`src/rtl/artyz7_led_sequencer_pkg.sv`:
```
// Shared types and constants for the Arty Z7 LED sequencer.
package artyz7_led_sequencer_pkg;

  localparam int unsigned mode_width = 2;
  localparam int unsigned num_leds   = 4;

  typedef enum logic [mode_width-1:0] {
    MODE_OFF,
    MODE_STATIC,
    MODE_BLINK,
    MODE_CHASE
  } led_mode_t;

endpackage

```
`src/rtl/led_tick_prescaler.sv`:
```
// Free-running step prescaler: pulses step_strobe once every TICK_DIVIDER cycles.
module led_tick_prescaler #(
  parameter int unsigned TICK_DIVIDER = 12500000
) (
  input  logic clk,
  input  logic reset,
  input  logic restart,
  output logic step_strobe
);

  localparam int unsigned CntW = $clog2(TICK_DIVIDER);
  localparam logic [CntW-1:0] Last = CntW'(TICK_DIVIDER - 1);

  logic [CntW-1:0] cnt_q;

  always_ff @(posedge clk) begin
    if (reset || restart) begin
      cnt_q <= '0;
    end else if (cnt_q == Last) begin
      cnt_q <= '0;
    end else begin
      cnt_q <= cnt_q + 1'b1;
    end
  end

  assign step_strobe = (cnt_q == Last);

endmodule

```
`src/rtl/artyz7_led_sequencer.sv`:
```
// LED sequencer top: command handshake, OFF/STATIC/BLINK/CHASE mode FSM and LED register.
// Optional PWM brightness gating is enabled by defining ARTYZ7_LED_SEQUENCER_PWM_EN.
module artyz7_led_sequencer
  import artyz7_led_sequencer_pkg::*;
#(
  parameter int unsigned NUM_LEDS     = num_leds,
  parameter int unsigned TICK_DIVIDER = 12500000,
  parameter int unsigned PWM_BITS     = 4
) (
  input  logic                  clk,
  input  logic                  reset,
  input  logic                  cfg_valid,
  output logic                  cfg_ready,
  input  logic [mode_width-1:0] cfg_mode,
  input  logic [NUM_LEDS-1:0]   cfg_pattern,
  input  logic [PWM_BITS-1:0]   cfg_brightness,
  output logic                  step_strobe,
  output logic [NUM_LEDS-1:0]   leds
);

  led_mode_t           mode_q, mode_d;
  logic                ready_q, apply_q;
  logic [NUM_LEDS-1:0] pattern_q;
  logic [NUM_LEDS-1:0] seq_q, seq_d;
  logic                accept;

  assign accept    = cfg_valid & ready_q;
  assign cfg_ready = ready_q;

  led_tick_prescaler #(
    .TICK_DIVIDER (TICK_DIVIDER)
  ) u_prescaler (
    .clk         (clk),
    .reset       (reset),
    .restart     (accept),
    .step_strobe (step_strobe)
  );

  always_ff @(posedge clk) begin
    if (reset) begin
      mode_q <= MODE_OFF;
    end else begin
      mode_q <= mode_d;
    end
  end

  always_comb begin
    mode_d = mode_q;
    if (accept) begin
      mode_d = led_mode_t'(cfg_mode);
    end
  end

  // A step coinciding with an accept is dropped; the prescaler restarts instead.
  always_comb begin
    seq_d = seq_q;
    if (apply_q) begin
      seq_d = (mode_q == MODE_OFF) ? '0 : pattern_q;
    end else if (step_strobe && !accept) begin
      unique case (mode_q)
        MODE_OFF:    seq_d = '0;
        MODE_STATIC: seq_d = pattern_q;
        MODE_BLINK:  seq_d = (seq_q == '0) ? pattern_q : '0;
        MODE_CHASE:  seq_d = {seq_q[NUM_LEDS-2:0], seq_q[NUM_LEDS-1]};
        default:     seq_d = '0;
      endcase
    end
  end

  always_ff @(posedge clk) begin
    if (reset) begin
      ready_q   <= 1'b0;
      apply_q   <= 1'b0;
      pattern_q <= '0;
      seq_q     <= '0;
    end else begin
      ready_q <= ~accept;
      apply_q <= accept;
      if (accept) begin
        pattern_q <= cfg_pattern;
      end
      seq_q <= seq_d;
    end
  end

`ifdef ARTYZ7_LED_SEQUENCER_PWM_EN
  logic [PWM_BITS-1:0] pwm_cnt_q, brightness_q;
  logic [NUM_LEDS-1:0] leds_q;

  always_ff @(posedge clk) begin
    if (reset) begin
      pwm_cnt_q    <= '0;
      brightness_q <= '0;
      leds_q       <= '0;
    end else begin
      pwm_cnt_q <= pwm_cnt_q + 1'b1;
      if (accept) begin
        brightness_q <= cfg_brightness;
      end
      leds_q <= seq_q & {NUM_LEDS{pwm_cnt_q < brightness_q}};
    end
  end

  assign leds = leds_q;
`else
  logic unused_brightness;
  assign unused_brightness = ^cfg_brightness;
  assign leds = seq_q;
`endif

endmodule

```
`config.mk`:
```
export PLATFORM = asap7
export DESIGN_NAME = artyz7_led_sequencer
export DESIGN_NICKNAME = d
export VERILOG_FILES = /design/src/rtl/artyz7_led_sequencer_pkg.sv /design/src/rtl/led_tick_prescaler.sv /design/src/rtl/artyz7_led_sequencer.sv
export SDC_FILE = /design/constraint.sdc
export NUM_CORES = 1
export LEC_CHECK = 0
export BUFFER_PORTS_ARGS = -buffer_cell BUFx2_ASAP7_75t_R
export CORE_UTILIZATION = 40
export CORNER = WC
export CTS_CLUSTER_SIZE = 40
export DETAILED_ROUTE_END_ITERATION = 8
export PLACE_DENSITY = 0.65
export SLEW_MARGIN = 20
export SYNTH_ARGS = -nofsm -noshare
export SYNTH_HDL_FRONTEND = slang
export SYNTH_HIERARCHICAL = 1
export SYNTH_MINIMUM_KEEP_SIZE = 0
export SYNTH_SLANG_ARGS = --single-unit
```
`constraint.sdc`:
```
# times in ps, capacitances in fF
create_clock -name clk -period 374 [get_ports clk]
set_clock_uncertainty 5 [all_clocks]
set_input_delay 112.2 -clock clk [delete_from_list [all_inputs] [get_ports clk]]
set_output_delay 112.2 -clock clk [all_outputs]
set_load 1 [all_outputs]
```
==> results of run 1 <==
[placed cells by master (no fill, tap or decap), types with 4 or more instances in the layout]
| master | count |
|---|---|
| AO21x1 | 11 |
| INVx1 | 7 |
| OR4x1 | 8 |
| DFFHQNx1 | 36 |
| BUFx3 | 8 |
| OR2x2 | 5 |
| OA21x2 | 5 |
| OR3x1 | 15 |
| OR5x1 | 4 |
| OAI21x1 | 14 |
| AND2x2 | 6 |
| BUFx2 | 58 |
| AND3x1 | 10 |
| OA211x2 | 19 |
| NAND2x1 | 13 |
[logic make-up after synthesis]
group                     synth area share (%)
xor gates and xnor gates                  1.76
AOI/OAI and AO/OA                         23.6
and+or+nand+nor                           24.1
DFF                                       38.5
buffers and inverters                     12.0
[power groups by stage]
stage	Combinational, mW	Sequential, mW	Clock (mW)
5_1_grt	0.0157	0.0946	0.0768
6_report	0.0148	0.0943	0.0734
3_5_place_dp	0.0147	0.0982	0
4_1_cts	0.0148	0.0943	0.0741
3_3_place_gp	0.0147	0.0982	0
2_1_floorplan	0.0120	0.0981	0
[registers in the layout (all words and copies together) (netlist names)]
name and count:
u_prescaler/cnt_q 24, mode_q 2, apply_q 1, leds 4, cfg_ready 1, pattern_q 4
[metal layers]
metal | global-route usage [%] | vias to the layer above | share of wire, %
M2 | 12.1 | 1033 | 40
M1 | - | 798 | -
M3 | 11.0 | 85 | 50
M7 | 0 | - | 0
M5 | 1.87 | 0 | 2.5
M6 | 0 | 0 | 0
M4 | 2.06 | 19 | 6.5
[worst min-delay path by stage]
stage / to / slack, ps / from
global placement: leds[2] / 92 / leds[2]
CTS: pattern_q[3] / 65 / cfg_pattern[3]
finish: pattern_q[3] / 67 / cfg_pattern[3]
detailed placement: leds[2] / 91 / leds[2]
floorplan: leds[2] / 87 / leds[2]
global route: pattern_q[3] / 60 / cfg_pattern[3]
[area by class of cell]
class                           instances  area, sq um
Multi-Input combinational cell        130         13.9
Tap cell                               60         1.75
Sequential cell                        36         10.5
Inverter                               11        0.569
Clock buffer                            7         1.01
Clock inverter                          1       0.0729
Timing Repair Buffer                   61         4.56
Fill cell                             364         34.2
[timing repair]
item / 4_1_cts / 5_1_grt
cloned: 0 / 2
resized for setup: 3 / 4
pin swaps: 8 / 5
setup buffers: 4 / 8
setup endpoints to repair: 18 / 26
endpoints found under the hold margin: 0 / 0
==> flow_summary.yaml, run 1 <==
status:
  status: "complete, but fails checks"
  violations: "negative setup slack"
place:
  hpwl_um: 332
  dp_cells: 284
  gp_congestion: 0.579
  postPlaceCellArea_sq_um: 29.9
  pre_cts_ws_ps: -24.9
  numPortBuffers: 14
sta:
  final.setup.worst_slack_ps: -105
  maxSlewViolCount: 0
  whs_ps: 66.5
  setup_viol: 26
  finalSetupTns_ps: -970
  slew_headroom_pct: 65.8
  final_hold_viol_count: 0
  fmax_ghz: 2.09
  worst_slew_pin_slew_ps: 109
  rsz0062_at_grt: "yes"
  min_period_ps: 479
  fin_crit_sh_pct: 128
critical_path:
  required_ps: 257
  critPathBufInv: 1
  r2r-end: "u_prescaler/cnt_q[15]"
  r2r-start: "u_prescaler/cnt_q[13]"
  rrSetupSlack_ps: -50
  crit_path_start: "u_prescaler/cnt_q[13]"
  endpoint: "step_strobe"
  path_max_fanout: 2
  endpoint_kind: "output port"
  criticalPathCategory: "reg2out"
  crit_family: "simple AND/OR/NAND/NOR gates"
  worst_path_largest_cell_delay_ps: 91
  reg2regPathDepth: 5
  worst_setup_path_start_kind: "register"
  path_depth: 4
  crit_chain: "OR4x2 > OR3x2 > NOR3x1 > BUFx3"
  crit_arrival_ps: 362
  slowest_stage: "DFFHQNx1"
clocking:
  cts.sinks: 36
  clk_pin_slew_worst_paths_ps: 58
  clock_tree.root_cell: "BUFx2"
  cts_buffers: 5
  clk_latency_ps: 80
  cts_tree: "done"
  hold_buffers: 0
  htree_levels: 2
  clockBufferDepth: 2
cells_and_area:
  drive_gt1_share_pct: 48.0
  area_growth_pct: 18.4
  final_nets: 258
  finalNonFillerCells: 306
  antenna-diode-count: 0
  fin_util_pct: 48.6
  final_area_sq_um: 32.3
pwr:
  p_sw_mw: 0.0414
  leakage_nw: 424
  seq_power_share_pct: 51.7
  sw_frac_of_total_pct: 22.7
  power.share.combinational_pct: 8.1
  vdd_drop_max_mv: 1.47
  power.total_mw: 0.183
  intPower_mw: 0.141
  p_clk_share_pct: 40.2
  power_density_nw_per_um2: 5650
drt:
  vias: 1935
  dr.pass1.iters: 3
  m2Wirelength_um: 190
  m4_wirelength_um: 31
  m3_wirelength_um: 239
  postRouteAntennaNets: 0
  wl_per_cell_um: 1.55
  routed_wl_um: 474
  drt_iter0_markers: 33
  viasPerCell: 6.32
  post-route-drc-count: 0
global_route:
  first_global_vias: 1777
  grt_start_max_net_pins: 22
  grt_pass1_wl_um: 774
  grtUsageTotal_pct: 5.55
  gr-total-overflow: 0
logic_synthesis:
  synth_area_leaders: "DFFHQNx1, OA211x2, BUFx6f"
  syn_nets: 213
  yosysTopAreaCell: "DFFHQNx1"
  yosysWarnings: 33
  yosysMostFrequentCell: "DFFHQNx1"
  yosysSeqAreaShare_pct: 38.5
  synth_cell_types: 30
  postSynthAreaPerCell_sq_um: 0.136
  synthCells: 200
  netlist_top_cells_count: "DFFHQNx1, OA211x2, OR3x1"
  synth-async-reset-ratio_pct: 0
  synth_top_flop_cell: "DFFHQNx1"
  yosysTopAreaCellShare_pct: 38.5
  synth-seq-cells: 36
  synthesis.area_sq_um: 27.3
job:
  maxCapViolCount: 0
min_path:
  hold-path-cell-count: 2
  hp-class: "in2reg"
floorplanning:
  die_h_um: 10.3
  fp-row-count: 30
  die_w_um: 10.3
  start_util_pct: 41.1
  top_level_ports: 19
  die_area_sq_um: 105
  core_sq_um: 66.5
Note: power is estimated with default switching activity, not from simulation.
==> inputs of run 2 (changes only) <==
Settings changed: CORE_UTILIZATION 40 to 35, PLACE_DENSITY 0.65 to 0.58.
Clock period 374 ps to 559 ps, I/O delays scaled along.
==> flow_summary.yaml, run 2 (synthesized netlist as in run 1, its figures left out) <==
critical_path:
  crit_path_start: "u_prescaler/cnt_q[10]"
  slowest_stage: "DFFHQNx1"
  path_depth: 4
  endpoint: "step_strobe"
  critPathBufInv: 1
  worst_setup_path_start_kind: "register"
  path_max_fanout: 4
  worst_path_largest_cell_delay_ps: 91
  required_ps: 386
  r2r-end: "leds[2]"
  crit_arrival_ps: 369
  crit_chain: "OR4x2 > OR3x2 > NOR3x1 > BUFx3"
  criticalPathCategory: "reg2out"
  rrSetupSlack_ps: 117
  r2r-start: "u_prescaler/cnt_q[14]"
  reg2regPathDepth: 7
  endpoint_kind: "output port"
  crit_family: "simple AND/OR/NAND/NOR gates"
sta:
  finalSetupTns_ps: 0
  rsz0062_at_grt: "no"
  setup_viol: 0
  final_hold_viol_count: 0
  min_period_ps: 541
  maxSlewViolCount: 0
  worst_slew_pin_slew_ps: 120
  fin_crit_sh_pct: 96.9
  slew_headroom_pct: 62.5
  fmax_ghz: 1.85
drt:
  vias: 1776
  post-route-drc-count: 0
  wl_per_cell_um: 1.54
  postRouteAntennaNets: 0
  routed_wl_um: 428
  dr.pass1.iters: 4
  drt_iter0_markers: 44
  viasPerCell: 6.39
global_route:
  grtUsageTotal_pct: 4.67
  gr-total-overflow: 0
  first_global_vias: 1688
  grt_start_max_net_pins: 22
  grt_pass1_wl_um: 729
floorplanning:
  fp-row-count: 32
  die_w_um: 10.8
  die_area_sq_um: 117
  die_h_um: 10.8
  top_level_ports: 19
  core_sq_um: 76.0
  start_util_pct: 35.9
clocking:
  clock_tree.root_cell: "BUFx2"
  htree_levels: 2
  cts.sinks: 36
  clk_pin_slew_worst_paths_ps: 49
  clockBufferDepth: 2
  cts_buffers: 5
  clk_latency_ps: 78
  cts_tree: "done"
cells_and_area:
  antenna-diode-count: 0
  final_common_cell: "BUFx2"
  area_growth_pct: 7.85
  fin_util_pct: 38.7
  drive_gt1_share_pct: 39.7
  top_register: "u_prescaler/cnt_q"
  layout_common_cells: "BUFx2, DFFHQNx1, OA211x2, OR3x1"
  fillerInstances: 376
  final_nets: 227
  finalNonFillerCells: 278
  largest_reg_flops: 24
pwr:
  vdd_drop_max_mv: 0.747
  seq_power_share_pct: 60.0
  leakage_nw: 360
  power.total_mw: 0.106
  intPower_mw: 0.0803
  power_density_nw_per_um2: 3590
  p_sw_mw: 0.0251
  sw_frac_of_total_pct: 23.7
  p_clk_share_pct: 31.5
  power.share.combinational_pct: 8.5
min_path:
  hold_start: "leds[2]"
  hp-class: "reg2reg"
place:
  hpwl_um: 302
  numPortBuffers: 14
  dp_cells: 258
  gp_congestion: 0.530
status:
  status: "completed"
job:
  maxCapViolCount: 0
run 2: worst reg2reg max path, stage delays in order, from the launching register on:
cell and delay (ps):
DFFHQNx1 122, NAND2x1 35, OR4x1 43, NOR3x1 33, BUFx2 38, OA211x2 61
OA211x2 60, AOI211x1 21
run 2: metal layers:
layer	wire length (um)	vias up	track usage, %	part of all wire, %
M7	0	-	0	0
M6	0	0	0	0
M5	20	0	2.50	4.7
M4	22	19	1.17	5.1
M3	198	71	8.46	46
M2	187	954	10.9	44
M1	-	732	-	-
run 2: metrics by stage:
stage	hold WS [ps]	worst slack (ps)	area (sq um)
global route	98.6	1.24	29.4
floorplan	87.0	93.5	27.3
CTS	92.6	7.99	29.1
finish	92.2	17.6	29.4
detailed placement	92.2	75.6	27.8
global placement	93.7	75.4	27.8
run 2: how the worst min path moves through the flow:
stage	slack [ps]	cells after the start	end
global placement	94	1	leds[2]
finish	92	1	leds[2]
global route	99	1	leds[2]
detailed placement	92	1	leds[2]
floorplan	87	1	leds[2]
CTS	93	1	leds[2]
run 2: cell type report:
| cell class | count | area [sq um] | share of cell area (%) |
|---|---|---|---|
| clock buffer | 7 | 0.642 | 2.18 |
| inverter | 11 | 0.569 | 1.93 |
| multi-input combinational | 128 | 13.5 | 45.9 |
| sequential | 36 | 10.5 | 35.7 |
| tap | 64 | 1.87 | 6.34 |
| timing repair buffer | 32 | 2.35 | 7.97 |
run 2: repair_timing:
item / 4_1_cts / 5_1_grt
gates resized for setup: 0 / 1
hold buffers: 0 / 0
endpoints found under the setup margin: 1 / 1
pin swaps: 0 / 1
setup buffers: 9 / 4
hold endpoints to repair: 0 / 0
run 2: power by group through the flow:
stage	sequential, mW	combinational (mW)	clock (mW)
2_1_floorplan	0.0656	0.00815	0
3_3_place_gp	0.0663	0.00854	0
3_5_place_dp	0.0663	0.00857	0
4_1_cts	0.0635	0.00903	0.0338
5_1_grt	0.0636	0.00957	0.0356
6_report	0.0635	0.00898	0.0333
